==> config.mk <==
export PLATFORM = asap7
export DESIGN_NAME = ethernet_link_selector
export DESIGN_NICKNAME = d
export VERILOG_FILES = /design/src/rtl/ethernet_link_selector_pkg.sv /design/src/rtl/ethernet_link_selector_debouncer.sv /design/src/rtl/ethernet_link_selector.sv
export SDC_FILE = /design/constraint.sdc
export NUM_CORES = 1
export LEC_CHECK = 0
export BUFFER_PORTS_ARGS = -buffer_cell BUFx3_ASAP7_75t_R
export CORE_ASPECT_RATIO = 1.75
export CORE_MARGIN = 0.75
export CORE_UTILIZATION = 45
export CORNER = BC
export CTS_BUF_LIST = BUFx16f_ASAP7_75t_R
export CTS_CLUSTER_DIAMETER = 5
export DETAILED_ROUTE_END_ITERATION = 12
export PLACE_DENSITY_LB_ADDON = 0.08
export SYNTH_ARGS = -nofsm -noshare
export SYNTH_HDL_FRONTEND = slang
export SYNTH_SLANG_ARGS = --single-unit
==> constraint.sdc <==
# times in ps, capacitances in fF
create_clock -name clk_i -period 321 [get_ports clk_i]
set_clock_uncertainty 5 [all_clocks]
set_input_delay 64.2 -clock clk_i [delete_from_list [all_inputs] [get_ports clk_i]]
set_output_delay 64.2 -clock clk_i [all_outputs]
set_load 2 [all_outputs]
==> src/rtl/ethernet_link_selector_pkg.sv <==
// Shared types for the Ethernet link selector: RX frame bus, link selection
// codes and selector FSM states.
package ethernet_link_selector_pkg;

  localparam int RX_DATA_W = 64;
  localparam int RX_BV_W   = 4;

  typedef enum logic [1:0] {
    LINK_NONE  = 2'd0,
    LINK_BASER = 2'd1,
    LINK_BASET = 2'd2
  } link_sel_t;

  typedef enum logic [1:0] {
    ST_NONE  = 2'd0,
    ST_BASER = 2'd1,
    ST_BASET = 2'd2,
    ST_DRAIN = 2'd3
  } sel_state_t;

  typedef struct packed {
    logic                 start;
    logic                 data_valid;
    logic [RX_BV_W-1:0]   bytes_valid;
    logic [RX_DATA_W-1:0] data;
    logic                 commit;
    logic                 drop;
  } eth_rx_bus_t;

  function automatic link_sel_t state_to_link(input sel_state_t s);
    case (s)
      ST_BASER: return LINK_BASER;
      ST_BASET: return LINK_BASET;
      default:  return LINK_NONE;
    endcase
  endfunction

  // A frame closes on commit/drop; a start+commit beat leaves the flag clear.
  function automatic logic in_frame_after(input logic in_frame, input eth_rx_bus_t bus);
    if (bus.commit || bus.drop) return 1'b0;
    if (bus.start) return 1'b1;
    return in_frame;
  endfunction

endpackage

==> src/rtl/ethernet_link_selector_debouncer.sv <==
// Counts consecutive link-up cycles; the link becomes eligible once the count
// saturates at HOLDOFF_CYCLES and loses eligibility on any low cycle.
module ethernet_link_selector_debouncer #(
  parameter int unsigned HOLDOFF_CYCLES = 1000000
) (
  input  logic clk_i,
  input  logic rst_i,
  input  logic link_up_i,
  output logic eligible_o
);

  localparam int unsigned CNT_W = (HOLDOFF_CYCLES == 0) ? 1 : $clog2(HOLDOFF_CYCLES + 1);
  localparam logic [CNT_W-1:0] HOLDOFF = CNT_W'(HOLDOFF_CYCLES);

  logic [CNT_W-1:0] count_q, count_d;

  always_comb begin
    count_d = count_q;
    if (!link_up_i) begin
      count_d = '0;
    end else if (count_q != HOLDOFF) begin
      count_d = count_q + CNT_W'(1);
    end
  end

  always_ff @(posedge clk_i) begin
    if (rst_i) begin
      count_q <= '0;
    end else begin
      count_q <= count_d;
    end
  end

  assign eligible_o = link_up_i && (count_q == HOLDOFF);

endmodule

==> src/rtl/ethernet_link_selector.sv <==
// Selects the 10G (BASE-R) or 1G (BASE-T) RX frame stream, switching only at
// frame boundaries and truncating with a drop strobe when the active link dies.
module ethernet_link_selector
  import ethernet_link_selector_pkg::*;
#(
  parameter int unsigned HOLDOFF_CYCLES = 1000000,
  parameter int unsigned CTR_WIDTH      = 32
) (
  input  logic                 clk_i,
  input  logic                 rst_i,
  input  logic                 baser_link_up_i,
  input  logic                 baset_link_up_i,
  input  logic                 baser_rx_start_i,
  input  logic                 baser_rx_data_valid_i,
  input  logic [RX_BV_W-1:0]   baser_rx_bytes_valid_i,
  input  logic [RX_DATA_W-1:0] baser_rx_data_i,
  input  logic                 baser_rx_commit_i,
  input  logic                 baser_rx_drop_i,
  input  logic                 baset_rx_start_i,
  input  logic                 baset_rx_data_valid_i,
  input  logic [RX_BV_W-1:0]   baset_rx_bytes_valid_i,
  input  logic [RX_DATA_W-1:0] baset_rx_data_i,
  input  logic                 baset_rx_commit_i,
  input  logic                 baset_rx_drop_i,
  output logic                 muxed_rx_start_o,
  output logic                 muxed_rx_data_valid_o,
  output logic [RX_BV_W-1:0]   muxed_rx_bytes_valid_o,
  output logic [RX_DATA_W-1:0] muxed_rx_data_o,
  output logic                 muxed_rx_commit_o,
  output logic                 muxed_rx_drop_o,
  output logic [1:0]           active_link_o,
  output logic                 link_up_o,
  output logic [CTR_WIDTH-1:0] perf_switchovers_o,
  output logic [CTR_WIDTH-1:0] perf_truncated_o
);

  localparam int NUM_LINKS = 2;  // index 0 = BASE-R, index 1 = BASE-T

  logic [NUM_LINKS-1:0] link_up_vec;
  logic [NUM_LINKS-1:0] eligible;
  logic [NUM_LINKS-1:0] in_frame_q, in_frame_d;
  eth_rx_bus_t          src_bus [NUM_LINKS];

  assign link_up_vec = {baset_link_up_i, baser_link_up_i};

  assign src_bus[0] = '{start: baser_rx_start_i, data_valid: baser_rx_data_valid_i,
                        bytes_valid: baser_rx_bytes_valid_i, data: baser_rx_data_i,
                        commit: baser_rx_commit_i, drop: baser_rx_drop_i};
  assign src_bus[1] = '{start: baset_rx_start_i, data_valid: baset_rx_data_valid_i,
                        bytes_valid: baset_rx_bytes_valid_i, data: baset_rx_data_i,
                        commit: baset_rx_commit_i, drop: baset_rx_drop_i};

  generate
    for (genvar gi = 0; gi < NUM_LINKS; gi++) begin : g_link
      ethernet_link_selector_debouncer #(
        .HOLDOFF_CYCLES(HOLDOFF_CYCLES)
      ) u_debouncer (
        .clk_i      (clk_i),
        .rst_i      (rst_i),
        .link_up_i  (link_up_vec[gi]),
        .eligible_o (eligible[gi])
      );
      // Tracked regardless of selection so a late switch knows to wait for a start.
      assign in_frame_d[gi] = in_frame_after(in_frame_q[gi], src_bus[gi]);
    end
  endgenerate

  sel_state_t           state_q, state_d, pref;
  logic                 suppress_q, suppress_d;
  logic                 out_open_q, out_open_d;
  logic                 pref_in_frame, cur_elig, trunc_inc, switch_inc;
  eth_rx_bus_t          out_q, out_d, cur_bus;
  logic [CTR_WIDTH-1:0] switch_cnt_q, trunc_cnt_q;

  always_comb begin
    pref = ST_NONE;
    if (eligible[0]) begin
      pref = ST_BASER;
    end else if (eligible[1]) begin
      pref = ST_BASET;
    end
  end

  assign pref_in_frame = (pref == ST_BASER) ? in_frame_d[0] :
                         (pref == ST_BASET) ? in_frame_d[1] : 1'b0;
  assign cur_bus  = (state_q == ST_BASET) ? src_bus[1]  : src_bus[0];
  assign cur_elig = (state_q == ST_BASET) ? eligible[1] : eligible[0];

  always_comb begin
    state_d    = state_q;
    suppress_d = suppress_q;
    out_open_d = out_open_q;
    out_d      = '0;
    trunc_inc  = 1'b0;
    case (state_q)
      ST_BASER, ST_BASET: begin
        if (!cur_elig) begin
          if (out_open_q) begin
            out_d.drop = 1'b1;
            out_open_d = 1'b0;
            trunc_inc  = 1'b1;
            state_d    = ST_DRAIN;
          end else begin
            state_d    = pref;
            suppress_d = pref_in_frame;
          end
        end else begin
          if (!suppress_q || cur_bus.start) begin
            out_d      = cur_bus;
            suppress_d = 1'b0;
            out_open_d = in_frame_after(out_open_q, cur_bus);
          end
          // Hand over only once the downstream frame is closed.
          if ((pref != state_q) && !out_open_d) begin
            state_d    = pref;
            suppress_d = pref_in_frame;
          end
        end
      end
      default: begin
        state_d    = pref;
        suppress_d = pref_in_frame;
        out_open_d = 1'b0;
      end
    endcase
  end

  assign switch_inc = (state_to_link(state_d) != state_to_link(state_q));

  always_ff @(posedge clk_i) begin
    if (rst_i) begin
      state_q      <= ST_NONE;
      suppress_q   <= 1'b0;
      out_open_q   <= 1'b0;
      out_q        <= '0;
      in_frame_q   <= '0;
      switch_cnt_q <= '0;
      trunc_cnt_q  <= '0;
    end else begin
      state_q      <= state_d;
      suppress_q   <= suppress_d;
      out_open_q   <= out_open_d;
      out_q        <= out_d;
      in_frame_q   <= in_frame_d;
      switch_cnt_q <= switch_cnt_q + CTR_WIDTH'(switch_inc);
      trunc_cnt_q  <= trunc_cnt_q + CTR_WIDTH'(trunc_inc);
    end
  end

  assign muxed_rx_start_o       = out_q.start;
  assign muxed_rx_data_valid_o  = out_q.data_valid;
  assign muxed_rx_bytes_valid_o = out_q.bytes_valid;
  assign muxed_rx_data_o        = out_q.data;
  assign muxed_rx_commit_o      = out_q.commit;
  assign muxed_rx_drop_o        = out_q.drop;
  assign active_link_o          = state_to_link(state_q);
  assign link_up_o              = (state_to_link(state_q) != LINK_NONE);
  assign perf_switchovers_o     = switch_cnt_q;
  assign perf_truncated_o       = trunc_cnt_q;

endmodule
# --- Word level (Yosys, flattened, before mapping) ---
# Index checks and enable logic that the tools add are counted.
op_classes:
  reduce_logical: 17
  n_addsub: 4
  eq_ne: 14
  bitwise: 5
  muxes: 52
op_table:
  columns: ["operator", "n"]
  rows:
  - ["$mux W72", 1]
  - ["$add A32 B1 Y32", 2]
  - ["$mux W1", 43]
  - ["$add A20 B1 Y20 const B", 2]
  - ["$eq A20 B20 Y1 const B", 2]
  - ["$ne A20 B20 Y1 const B", 2]
  - ["$mux W2", 6]
  - ["$pmux W2 S2", 2]
  - ["$reduce_or A2 Y1", 4]
  - ["$eq A2 B1 Y1 const B", 3]
  - ["$eq A2 B2 Y1 const B", 3]
  - ["$not A1 Y1", 5]
  - ["$logic_or A1 B1 Y1", 4]
  - ["$ne A2 B2 Y1", 2]
  - ["$ne A4 B4 Y1 const B", 1]
  - ["$reduce_or A4 Y1", 1]
  - ["$logic_and A1 B1 Y1", 3]
  - ["$ne A3 B3 Y1 const B", 1]
  - ["$reduce_or A3 Y1", 1]
  - ["$logic_not A1 Y1", 2]
  - ["$reduce_and A2 Y1", 1]
  - ["$reduce_bool A2 Y1", 1]
totals:
  elab_cells: 106
  regBits: 182
  output_inout_bits: 139

# --- Depth between registers and ports, before layout ---
# Gate-level depths: netlist (run 1).
depth:
  ltp_word: 25
  mapped_depth: 12
  ltp_nobuf: 10

# --- Hierarchy ---
# Synthesis (run 1) repeated with hierarchy kept, for this count alone.
unflattened:
  hier_cells: 1050
  area_unflattened_um2: 128.800
by_module_without_submodules:
  columns: ["module", "seq_area_each_um2", "area_each_um2", "n_inst", "cells_per_inst"]
  rows:
  - ["ethernet_link_selector", 41.407, 101.331, 1, 853]
  - ["ethernet_link_selector_debouncer at g_link[1].u_debouncer", 5.832, 14.113, 1, 101]
  - ["ethernet_link_selector_debouncer at g_link[0].u_debouncer", 5.832, 13.355, 1, 96]

# --- Worst setup path before layout (run 1) ---
# OpenSTA, ideal clock, no wires.
synth_path:
  path_kind: "flip-flop to flip-flop"
  startpoint: "reg g_link[0].u_debouncer.count_q[0]"
  endpoint: "reg g_link[0].u_debouncer.count_q[19]"
  t_arrival_ps: 307.2
  n_path_buf: 0
  path_stages_with_launch: 10
  required_time_ps: 301.1
  setup_time_ps: 14.9
  slack_ps: -6.1
  path_cell_list: "DFFHQNx1 -> OR5x2 -> OR4x2 -> OR4x2 -> OR3x2 -> OR3x2 -> OR3x2 -> OR3x2 -> XNOR2x1 -> AND2x4"
synth_via:
  elab_chain_len: 1
  elab_cells_between_ends: 2
  classes_between: "add/sub: 1; eq/ne: 1"
synth_lines:
  columns: ["element", "line", "source"]
  rows:
  - ["from (decl)", "ethernet_link_selector_debouncer.sv:15", "logic [CNT_W-1:0] count_q, count_d;"]
  - ["from (signal assigned)", "ethernet_link_selector_debouncer.sv:30", "count_q <= count_d;"]
  - ["$add A20 B1 Y20 or $ne A20 B20 Y1 (tied branches)", "ethernet_link_selector_debouncer.sv:22, ethernet_link_selector_debouncer.sv:21", null]
# Several ways; a longest one is shown, not always the timed one.
# A chain may end at the register's enable or synchronous reset.

# --- Final worst setup path (run 1) ---
layout_path:
  startpoint: "reg g_link[1].u_debouncer.count_q[4]"
  endpoint: "reg switch_cnt_q[18] (netlist: perf_switchovers_o[18])"
layout_via:
  elab_chain_len: 13
  elab_cells_between_ends: 16
  classes_between: "add/sub: 1; eq/ne: 5; mux: 8; reduce/logical: 2"
layout_lines:
  columns: ["element", "line", "source"]
  rows:
  - ["from (decl)", "ethernet_link_selector_debouncer.sv:15", null]
  - ["from (signal assigned)", "ethernet_link_selector_debouncer.sv:30", null]
  - ["$eq A20 B20 Y1 (*)", "ethernet_link_selector_debouncer.sv:34", "assign eligible_o = link_up_i && (count_q == HOLDOFF);"]
  - ["$logic_and A1 B1 Y1 (*)", "ethernet_link_selector_debouncer.sv:34", null]
  - ["$mux W2", "ethernet_link_selector.sv:79", "end else if (eligible[1]) begin"]
  - ["$mux W2", "ethernet_link_selector.sv:77", "if (eligible[0]) begin"]
  - ["$ne A2 B2 Y1", "ethernet_link_selector.sv:114", "if ((pref != state_q) && !out_open_d) begin"]
  - ["$logic_and A1 B1 Y1", "ethernet_link_selector.sv:114", null]
  - ["$mux W2", "ethernet_link_selector.sv:114", null]
  - ["$mux W2", "ethernet_link_selector.sv:97", "if (!cur_elig) begin"]
  - ["$mux W2 (*)", "ethernet_link_selector.sv:95", "case (state_q)"]
  - ["$eq A2 B2 Y1 or $eq A2 B1 Y1 (tied branches)", "ethernet_link_selector_pkg.sv:31", "case (s)"]
  - ["$pmux W2 S2 (*)", "ethernet_link_selector_pkg.sv:31", null]
  - ["$ne A2 B2 Y1 (*)", "ethernet_link_selector.sv:128", "assign switch_inc = (state_to_link(state_d) != state_to_link(state_q));"]
  - ["$add A32 B1 Y32 (*)", "ethernet_link_selector.sv:145", "switch_cnt_q <= switch_cnt_q + CTR_WIDTH'(switch_inc);"]
  - ["to (signal assigned)", "ethernet_link_selector.sv:145", null]
  - ["to (decl)", "ethernet_link_selector.sv:73", "logic [CTR_WIDTH-1:0] switch_cnt_q, trunc_cnt_q;"]
# Every way passes the cells marked *; elsewhere a longest branch is shown, timed or not.

==> results by group, run 1 <==
STA
  – RSZ-0062 raised after global routing: no
  – Time the final worst path needs with I/O delays and setup: 314 ps
  – Setup Viol. Count Final: 0
  – Actual transition at the worst max-transition pin: 182 ps
  – Final Hold Fails: 0
  – Final worst-path cycle share: 98.0%
  – Slew Viols, Final: 0
  – Achievable frequency: 3180 MHz
  – Headroom to the max-slew limit: 43.2%
  – Final worst setup slack: 6.51 ps

Die
  – Effective utilization at floorplan: 45.2%
  – Floorplan die width: 14.4 um
  – Height of the die: 24.0 um
  – Area enclosed by the die boundary: 345 um2
  – Row count: 83
  – Ports: 287
  – Core box area: 288 um2

Logic synthesis
  – Share of Yosys cell area claimed by the top area cell type: 40.7%
  – Ys async rst share: 0%
  – Share of the yosys chip area belonging to registers: 40.7%
  – Leading post-synthesis cells by instance count: AND3x1_ASAP7_75t_R (209), DFFHQNx1_ASAP7_75t_R (182), INVx1_ASAP7_75t_R (169)
  – Synthesized instance count: 1082
  – Seq cells post-synth: 182
  – Synthesized cell area: 130 um2
  – Most common cell in the synthesized netlist: AND3x1_ASAP7_75t_R
  – Post-synth top flop: DFFHQNx1_ASAP7_75t_R
  – Number of synthesis warnings: 1
  – Cell type contributing the most total cell area after synthesis: DFFHQNx1_ASAP7_75t_R
  – Leading post-synthesis cells by cell area: DFFHQNx1_ASAP7_75t_R (41%), AND3x1_ASAP7_75t_R (14%), AO21x1_ASAP7_75t_R (6.3%)
  – Number of nets in the synthesized netlist: 1230
  – Number of distinct standard cells referenced by the synthesized netlist: 37
  – Syn avg cell area: 0.120 um2

Clock network
  – CTS tree: done
  – Quantity of hold-fixing buffers added after cts: 0
  – Number of buffers added by the clock tree synthesis step: 17
  – Clock root buffer master: BUFx16f_ASAP7_75t_R
  – Depth of the CTS H-tree: 4
  – Buffer levels on the longest clock path: 2
  – Clock Sink Count: 182
  – Clock-pin slew on the worst setup and hold paths: 12 ps
  – Clock latency on the worst-skew pair: 50 ps

Pwr
  – Internal: 1500 uW
  – Leakage power summed over all cells: 0.116 uW
  – Overall power consumption: 1890 uW
  – Switching share of power: 20.7%
  – PD cells: 11400 nW/um2
  – Flop pwr share: 45.5%
  – Relative contribution of combinational cells to total power: 4.9%
  – Net Sw Power: 392 uW
  – Max IR drop VDD: 0.00587 V
  – Relative contribution of the clock network to total power: 49.5%

Global route
  – Maximum number of pins on one net before global-route repair: 76
  – Aggregate global routing overflow: 0
  – Wire length of the first global-routing pass: 5000 um
  – Total global-route track usage: 11.2%
  – Via count of the first global-routing pass: 9754

Detailed routing
  – ANT nets after route: 0
  – Via count: 10400
  – Number of optimization iterations in the first detailed-route pass: 4
  – Per-cell routed wire length: 2.08 um
  – Drt total wl: 3200 um
  – DRC: 0
  – Vias per cell: 6.76
  – Iteration-0 DRC Markers: 347

Placed design
  – Total half-perimeter wirelength after legalization and detailed placement: 2370 um
  – Number of placed cells counting well taps: 1508
  – Worst Setup Slack post-DPL: 6.00 ps
  – Port bufs: 286
  – Placer Congestion: 0.549

Critical path
  – Sort of element at the end of the critical path: flip-flop
  – Critical Path RT: 352 ps
  – Biggest fanout along the worst timing path: 19
  – Class of the most critical setup path: reg -> reg
  – Startpoint type of the worst setup path: flip-flop
  – Data arrival time of the critical path: 345 ps

Flow run
  – Number of max-cap violations: 0

Min path
  – Type of the most critical hold path: in -> reg

Outcome
  – Run status: finished clean

Final layout
  – Inserted Diodes: 0
  – Final Instance Count excl. Fillers: 1540
  – Total number of nets in the final design: 1511
  – Fraction of layout instances using a drive strength above 1: 35.5%
  – Final cell utilization of the core: 57.8%
  – Area grow syn2layout: 27.7%
final cells by class:
cell class | count | area [um2]
clock buffer | 20 | 6.42
clock inverter | 10 | 0.627
fill | 1615 | 122
inverter | 170 | 7.46
multi-input combinational | 665 | 65.0
sequential | 182 | 53.1
tap | 166 | 4.84
timing repair buffer | 327 | 28.8
registers in the layout (all words and copies together), names as in the netlist:
register	cells
muxed_rx_data_o	64
g_link.u_debouncer.count_q	40
perf_switchovers_o	32
perf_truncated_o	32
muxed_rx_bytes_valid_o	4
in_frame_q	2
state_q	2
muxed_rx_commit_o	1
muxed_rx_data_valid_o	1
muxed_rx_drop_o	1
muxed_rx_start_o	1
out_open_q	1
suppress_q	1
power by group through the flow:
stage / clock network (uW) / logic, uW / registers [uW]
floorplan: 0 / 33.2 / 886
global placement: 0 / 92.8 / 886
detailed placement: 0 / 93.0 / 886
CTS: 950 / 93.4 / 861
global route: 974 / 97.3 / 859
finish: 937 / 93.6 / 860
timing repair:
| item | 4_1_cts | 5_1_grt |
|---|---|---|
| hold endpoints to repair | 0 | 0 |
| setup endpoints to repair | 0 | 6 |
| setup buffers | 0 | 2 |
| resized for setup | 0 | 2 |
worst paths after layout:
| check | from | endpoint | slack [ps] | cells past startpoint |
|---|---|---|---|---|
| max | g_link[1].u_debouncer.count_q[4] | perf_switchovers_o[18] | 7 | 10 |
| min | baset_link_up_i | g_link[1].u_debouncer.count_q[1] | 20 | 2 |
| max reg2reg | g_link[1].u_debouncer.count_q[4] | perf_switchovers_o[18] | 7 | 10 |
| min reg2reg | g_link[1].u_debouncer.count_q[18] | g_link[1].u_debouncer.count_q[18] | 43 | 2 |
cells in the final DEF (no fill, tap or decap), types with 8 or more instances in the layout:
cell type             instances
OR5x1_ASAP7_75t_R            16
BUFx3_ASAP7_75t_R           323
OA21x2_ASAP7_75t_R           10
OR3x1_ASAP7_75t_R            51
INVx2_ASAP7_75t_R             9
AND2x2_ASAP7_75t_R           33
AO21x1_ASAP7_75t_R           94
AND3x1_ASAP7_75t_R          208
AND5x1_ASAP7_75t_R           17
INVx1_ASAP7_75t_R           169
OR4x1_ASAP7_75t_R            37
DFFHQNx1_ASAP7_75t_R        178
XNOR2x2_ASAP7_75t_R          18
OA211x2_ASAP7_75t_R           8
AND4x1_ASAP7_75t_R           12
NAND2x1_ASAP7_75t_R          39
OAI21x1_ASAP7_75t_R          21
BUFx16f_ASAP7_75t_R          20
NOR2x1_ASAP7_75t_R           25
OR2x2_ASAP7_75t_R            27
worst max-delay path: stages, from the launching register on:
cell                  delay (ps)
DFFHQNx1_ASAP7_75t_R          44
AND2x2_ASAP7_75t_R            18
AND5x1_ASAP7_75t_R            33
AND5x2_ASAP7_75t_R            31
AO22x2_ASAP7_75t_R            25
NOR2x1_ASAP7_75t_R            11
OR5x1_ASAP7_75t_R             40
AND3x2_ASAP7_75t_R            20
BUFx6f_ASAP7_75t_R            18
OR5x1_ASAP7_75t_R             38
OAI21x1_ASAP7_75t_R            7
logic make-up (layout without fill, tap and decap cells):
kind of cell              after synthesis  count (layout)  share of synthesized area (%)
DFF                                   182             182                           40.7
and+or+nand+nor                       494             494                           35.5
AOI/OAI and AO/OA                     145             145                           11.1
xor gates and xnor gates               26              26                           3.22
buffers and inverters                 235             527                           9.41
per-stage QoR:
step / setup TNS, ps / area (um2) / hold WS (ps)
4_1_cts: 0 / 166 / 13.5
5_1_grt: 0 / 166 / 17.3
3_5_place_dp: 0 / 159 / 42.5
3_3_place_gp: 0 / 159 / 42.1
6_report: 0 / 166 / 20.0
2_1_floorplan: -4.55 / 130 / 38.6
routing by layer:
layer / track usage (%) / part of all wire (%) / vias up / wire, um
M7: 0 / 0 / - / 0
M6: 0 / 0 / 0 / 0
M5: 3.68 / 3.7 / 0 / 118
M4: 3.56 / 9.2 / 124 / 293
M3: 23.2 / 50 / 573 / 1600
M2: 24.2 / 37 / 5484 / 1190
M1: - / - / 4224 / -
Note: power is estimated with default switching activity, not from simulation.
==> inputs of run 2 (changes only) <==
--- a/constraint.sdc
+++ b/constraint.sdc
@@ -3,4 +3,4 @@
 set_clock_uncertainty 5 [all_clocks]
 set_input_delay 64.2 -clock clk_i [delete_from_list [all_inputs] [get_ports clk_i]]
 set_output_delay 64.2 -clock clk_i [all_outputs]
-set_load 2 [all_outputs]
+set_load 10 [all_outputs]
==> run 2 against run 1 <==
Effect of this change:
- count of clock-buffer cells in the layout unchanged
- wire length up 0.63%
- clock power up 9.9%
- flip-flop and latch count unchanged
- die area unchanged
- largest power group unchanged
- highest routed layer unchanged
==> results by group, run 2 (synthesis results as in run 1) <==
Critical path
  – Cells traversed along the worst timing path: OR5x2 -> OR4x2 -> OR4x2 -> OR3x2 -> OR3x2 -> OR3x2 -> OR3x2 -> XNOR2x1 -> AND2x4
  – Crit path max-delay family: simple AND/OR/NAND/NOR gates
  – Cell with the most instances on the worst path: OR3x2_ASAP7_75t_R
  – Sort of element at the end of the critical path: flip-flop
  – Critical path origin: g_link[0].u_debouncer.count_q[3]
  – Data arrival time of the critical path: 350 ps (+5 ps)
  – Cell with the biggest individual delay on the critical path: DFFHQNx1_ASAP7_75t_R
  – Class of the most critical setup path: reg -> reg
  – Critical path buffer and inverter count: 0 (-1)
  – Biggest fanout along the worst timing path: 4 (-15)
  – Worst reg2reg path startpoint: g_link[0].u_debouncer.count_q[3]
  – Worst stage delay on the critical path: 44 ps (about the same)
  – Critical Path RT: 359 ps (+7 ps)
  – Startpoint type of the worst setup path: flip-flop

STA
  – Worst hold slack across all endpoints: 20.3 ps (+0.326 ps)
  – Slew Viols, Final: 0 (unchanged)
  – Headroom to the max-slew limit: 52.4% (+9.2 points)
  – RSZ-0062 raised after global routing: no
  – Final Hold Fails: 0 (unchanged)
  – Setup Viol. Count Final: 0 (unchanged)
  – Time the final worst path needs with I/O delays and setup: 312 ps (-2.62 ps)
  – Actual transition at the worst max-transition pin: 152 ps (-29.4 ps)
  – Achievable frequency: 3210 MHz (+0.84%)
  – Final worst-path cycle share: 97.2% (-0.82 points)
  – Final worst setup slack: 9.13 ps (+2.62 ps)

Detailed routing
  – Vias per cell: 6.71 (-0.64%)
  – DRC: 0 (unchanged)
  – Iteration-0 DRC Markers: 205 (-41%)
  – Number of optimization iterations in the first detailed-route pass: 4 (unchanged)
  – ANT nets after route: 0 (unchanged)
  – M4 routed WL: 264 um (-9.9%)
  – Via count: 10300 (-0.70%)
  – Routed wire length on M3: 1640 um (+2.6%)
  – Per-cell routed wire length: 2.09 um (+0.69%)
  – Drt total wl: 3220 um (+0.63%)
  – Wl on M2: 1180 um (-1.2%)

Global route
  – Wire length of the first global-routing pass: 5020 um (+0.42%)
  – Aggregate global routing overflow: 0 (unchanged)
  – Via count of the first global-routing pass: 9712 (-0.43%)
  – Maximum number of pins on one net before global-route repair: 74 (-2.6%)
  – Total global-route track usage: 11.3% (+0.063 points)

Min path
  – Hold Startpoint: baset_link_up_i
  – Type of the most critical hold path: in -> reg

Die
  – Floorplan die width: 14.4 um (unchanged)
  – Ports: 287 (unchanged)
  – Area enclosed by the die boundary: 345 um2 (unchanged)
  – Height of the die: 24.0 um (unchanged)
  – Core box area: 288 um2 (unchanged)
  – Row count: 83 (unchanged)
  – Effective utilization at floorplan: 45.2% (unchanged)

Clock network
  – Clock-pin slew on the worst setup and hold paths: 11 ps (about the same)
  – CTS tree: done
  – Buffer levels on the longest clock path: 2 (unchanged)
  – Clock Sink Count: 182 (unchanged)
  – Depth of the CTS H-tree: 4 (unchanged)
  – Clock root buffer master: BUFx16f_ASAP7_75t_R
  – Number of buffers added by the clock tree synthesis step: 17 (unchanged)
  – Post-CTS repair timing setup buffer count: 0 (unchanged)
  – Clock latency on the worst-skew pair: 52 ps (+2 ps)

Outcome
  – Run status: finished clean

Final layout
  – Area grow syn2layout: 28.8%
  – Max reg flops: 64 (unchanged)
  – Most frequent standard cell in the layout excluding fill and tap cells: BUFx3_ASAP7_75t_R
  – Fraction of layout instances using a drive strength above 1: 35.5% (about the same)
  – Total number of nets in the final design: 1508 (-0.20%)
  – Most frequent cells in the layout: BUFx3_ASAP7_75t_R (319), AND3x1_ASAP7_75t_R (208), DFFHQNx1_ASAP7_75t_R (179), INVx1_ASAP7_75t_R (168), AO21x1_ASAP7_75t_R (94)
  – Area taken by multi-input logic gates: 65.1 um2 (about the same)
  – Seq. cell area: 53.1 um2 (about the same)
  – Layout fillers: 1648 (+2.0%)
  – Inserted Diodes: 0 (unchanged)

Placed design
  – Port bufs: 286 (unchanged)
  – Worst Setup Slack post-DPL: 10.4 ps (+4.44 ps)
  – Total half-perimeter wirelength after legalization and detailed placement: 2380 um (+0.75%)
  – Placer Congestion: 0.562 (+2.4%)

Pwr
  – Overall power consumption: 1980 uW (+4.6%)
  – Max IR drop VDD: 0.00602 V (+2.4%)
  – Leakage power summed over all cells: 0.116 uW (+0.61%)
  – PD cells: 11800 nW/um2 (+3.7%)

Flow run
  – Number of max-cap violations: 0 (unchanged)
## run 2: worst reg2reg max path, stage delays in order, from the launching register on
cell and delay, ps:
DFFHQNx1_ASAP7_75t_R 44, OR5x2_ASAP7_75t_R 42, OR4x2_ASAP7_75t_R 30, OR4x2_ASAP7_75t_R 36, OR3x2_ASAP7_75t_R 30, OR3x2_ASAP7_75t_R 29, OR3x2_ASAP7_75t_R 30, OR3x2_ASAP7_75t_R 28
XNOR2x1_ASAP7_75t_R 17, AND2x4_ASAP7_75t_R 14
## run 2: layout make-up
| cell class | count | area share (%) |
|---|---|---|
| repair buffers | 324 | 17.1 |
| flip-flops and latches | 182 | 31.6 |
| multi-input cells | 665 | 38.8 |
| clock buffers | 20 | 3.82 |
| clock inverters | 12 | 1.35 |
| well taps | 166 | 2.88 |
| inverters | 170 | 4.46 |
## run 2: worst paths after layout
kind	end	slack, ps	cells past startpoint
worst min register to register	g_link[1].u_debouncer.count_q[4]	43	2
worst max-delay path	g_link[0].u_debouncer.count_q[19]	9	9
worst max register to register	g_link[0].u_debouncer.count_q[19]	9	9
worst min-delay path	g_link[1].u_debouncer.count_q[1]	20	2
## run 2: per-layer routing
layer | vias to the layer above | share of wire, % | track usage, %
M7 | - | 0 | 0
M4 | 149 | 8.2 | 3.48
M6 | 0 | 0 | 0
M2 | 5393 | 37 | 23.4
M1 | 4220 | - | -
M3 | 570 | 51 | 24.0
M5 | 0 | 4.3 | 3.96
## run 2: timing repair
item,4_1_cts,5_1_grt
endpoints found under the setup margin,0,1
resized for setup,0,1
endpoints found under the hold margin,0,0
hold buffers,0,0
## run 2: metrics by stage
step	area [um2]	utilization, %	cells	setup TNS, ps
after floorplan	130	-	1082	-6.92
after global placement	159	55.3	1507	0
after detailed placement	159	55.3	1507	0
after CTS	168	58.3	1539	0
after global routing	168	58.3	1539	0
final	168	58.3	1539	0
## run 2: report_power, final
| group | leakage [uW] | internal, uW | total (uW) | switching, uW |
|---|---|---|---|---|
| Sequential | 0.0302 | 858 | 859 | 1.21 |
| Clock | 0.00773 | 603 | 1030 | 423 |
| Combinational | 0.0783 | 61.1 | 92.4 | 31.3 |
| Total | 0.116 | 1520 | 1980 | 455 |
==> inputs of run 3 (changes only) <==
--- a/config.mk
+++ b/config.mk
@@ -13,6 +13,7 @@
 export CTS_BUF_LIST = BUFx16f_ASAP7_75t_R
 export CTS_CLUSTER_DIAMETER = 5
 export DETAILED_ROUTE_END_ITERATION = 12
+export MAX_ROUTING_LAYER = M5
 export PLACE_DENSITY_LB_ADDON = 0.08
 export SYNTH_ARGS = -nofsm -noshare
 export SYNTH_HDL_FRONTEND = slang
==> run 3 against run 2 <==
Effect of this change:
- cell count about the same
- maximum frequency fell by 1.1%
- setup slack worse by 3.6 ps
- die area unchanged
- worst hold slack worse by 3.4 ps
- count of clock-buffer cells in the layout rose by 2
==> results by group, run 3 (synthesis results as in run 1) <==
Outcome
  – Run status: finished clean

Detailed routing
  – Iteration-0 DRC Markers: 205 (unchanged)
  – Per-cell routed wire length: 2.08 um (-0.56%)
  – M4 routed WL: 266 um (+0.76%)
  – Number of optimization iterations in the first detailed-route pass: 4 (unchanged)
  – Vias per cell: 6.74 (+0.44%)
  – ANT nets after route: 0 (unchanged)
  – Drt total wl: 3200 um (-0.50%)
  – Routed wire length on M3: 1660 um (+1.2%)
  – DRC: 0 (unchanged)
  – Wl on M2: 1160 um (-1.8%)
  – Via count: 10400 (+0.50%)

Final layout
  – Post-route design area: 167 um2 (-0.25%)
  – Fraction of layout instances using a drive strength above 1: 35.4% (-0.099 points)
  – Inserted Diodes: 0 (unchanged)
  – Max reg flops: 64 (unchanged)
  – Most frequent cells in the layout: BUFx3_ASAP7_75t_R (319), AND3x1_ASAP7_75t_R (208), DFFHQNx1_ASAP7_75t_R (179), INVx1_ASAP7_75t_R (171), AO21x1_ASAP7_75t_R (94)
  – Area grow syn2layout: 28.5%
  – Final Instance Count excl. Fillers: 1540 (+0.065%)
  – Most frequent standard cell in the layout excluding fill and tap cells: BUFx3_ASAP7_75t_R
  – Total number of nets in the final design: 1509 (+0.066%)

Pwr
  – Net Sw Power: 411 uW (-9.8%)
  – Internal: 1560 uW (+2.2%)
  – Relative contribution of combinational cells to total power: 4.7% (about the same)
  – Leakage power summed over all cells: 0.117 uW (+0.52%)
  – Max IR drop VDD: 0.00539 V (-10%)
  – PD cells: 11700 nW/um2 (-0.32%)
  – Flop pwr share: 43.7% (+0.3 points)
  – Switching share of power: 20.9% (-2.1 points)
  – Relative contribution of the clock network to total power: 51.6% (-0.3 points)

Die
  – Height of the die: 24.0 um (unchanged)
  – Core box area: 288 um2 (unchanged)
  – Area enclosed by the die boundary: 345 um2 (unchanged)
  – Ports: 287 (unchanged)
  – Row count: 83 (unchanged)
  – Floorplan die width: 14.4 um (unchanged)
  – Effective utilization at floorplan: 45.2% (unchanged)

STA
  – Aggregate negative setup slack: 0 ps (unchanged)
  – Final worst setup slack: 5.50 ps (-3.62 ps)
  – Final Hold Fails: 0 (unchanged)
  – Time the final worst path needs with I/O delays and setup: 315 ps (+3.62 ps)
  – Achievable frequency: 3170 MHz (-1.1%)
  – Slew Viols, Final: 0 (unchanged)
  – Actual transition at the worst max-transition pin: 177 ps (+24.8 ps)
  – Worst hold slack across all endpoints: 16.9 ps (-3.40 ps)
  – Headroom to the max-slew limit: 44.7% (-7.7 points)
  – Final worst-path cycle share: 98.3% (+1.1 points)
  – Setup Viol. Count Final: 0 (unchanged)

Placed design
  – Number of placed cells counting well taps: 1506 (-0.066%)
  – Total half-perimeter wirelength after legalization and detailed placement: 2350 um (-1.3%)
  – Worst Setup Slack post-DPL: 6.37 ps (-4.07 ps)
  – Port bufs: 286 (unchanged)
  – Placed inst area: 159 um2 (about the same)
  – Placer Congestion: 0.613 (+9.0%)

Clock network
  – Clock Sink Count: 182 (unchanged)
  – CTS tree: done
  – Clock root buffer master: BUFx16f_ASAP7_75t_R
  – Clock-pin slew on the worst setup and hold paths: 12 ps (about the same)
  – Buffer levels on the longest clock path: 2 (unchanged)
  – Number of buffers added by the clock tree synthesis step: 17 (unchanged)
  – Clock latency on the worst-skew pair: 55 ps (+3 ps)
  – Depth of the CTS H-tree: 4 (unchanged)

Critical path
  – Cells traversed along the worst timing path: AND2x2 -> AND5x2 -> AND5x2 -> AO22x2 -> NOR2x2 -> OR5x1 -> AND3x4 -> BUFx12f -> OR5x1 -> OAI21x1
  – Sort of element at the end of the critical path: flip-flop
  – Biggest fanout along the worst timing path: 16 (+12)
  – Worst stage delay on the critical path: 46 ps (+2 ps)
  – Data arrival time of the critical path: 347 ps (-3 ps)
  – Critical path buffer and inverter count: 1 (+1)
  – Crit path max-delay family: simple AND/OR/NAND/NOR gates
  – Cell with the biggest individual delay on the critical path: DFFHQNx1_ASAP7_75t_R
  – Startpoint type of the worst setup path: flip-flop
  – Class of the most critical setup path: reg -> reg
  – Critical Path RT: 353 ps (-6 ps)

Global route
  – Aggregate global routing overflow: 0 (unchanged)
  – Via count of the first global-routing pass: 9723 (+0.11%)
  – Maximum number of pins on one net before global-route repair: 74 (unchanged)
  – Wire length of the first global-routing pass: 5000 um (-0.44%)
  – Total global-route track usage: 14.6% (+3.3 points)

Min path
  – Type of the most critical hold path: in -> reg

Flow run
  – Number of max-cap violations: 0 (unchanged)
## run 3: per-layer routing
metal  share of wire (%)  vias up  GRT usage [%]
M1                     -     4222              -
M2                    36     5461           23.4
M3                    52      563           24.1
M4                   8.3      138           3.33
M5                   3.8        0           3.59
M6                     0        0              -
M7                     0        -              -
## run 3: worst paths after layout
kind / to / depth (start not counted) / slack (ps) / startpoint
min: g_link[1].u_debouncer.count_q[1] / 2 / 17 / baset_link_up_i
min reg2reg: g_link[0].u_debouncer.count_q[10] / 2 / 43 / g_link[0].u_debouncer.count_q[10]
max reg2reg: perf_switchovers_o[18] / 10 / 6 / g_link[1].u_debouncer.count_q[2]
max: perf_switchovers_o[18] / 10 / 6 / g_link[1].u_debouncer.count_q[2]
## run 3: area by class of cell
type,instances,area (um2)
timing repair buffer,325,28.9
fill,1597,121
inverter,170,7.48
multi-input combinational,665,65.4
clock inverter,10,0.671
sequential,182,53.1
tap,166,4.84
clock buffer,22,7.06
## run 3: repair_timing
item | in CTS | in global routing
endpoints found under the setup margin | 0 | 14
hold buffers | 0 | 0
resized for setup | 0 | 6
setup buffers | 0 | 2
## run 3: through the flow
stage               total power [uW]  utilization [%]
detailed placement               978             55.2
floorplan                        919                -
global placement                 978             55.2
CTS                             1970             57.9
finish                          1970             58.1
global route                    2010             58.1
## run 3: power by group through the flow
stage	registers, uW	logic (uW)	clock network, uW
2_1_floorplan	886	33.2	0
3_3_place_gp	886	91.9	0
3_5_place_dp	886	92.0	0
4_1_cts	861	92.6	1020
5_1_grt	859	95.8	1050
6_report	860	92.3	1010
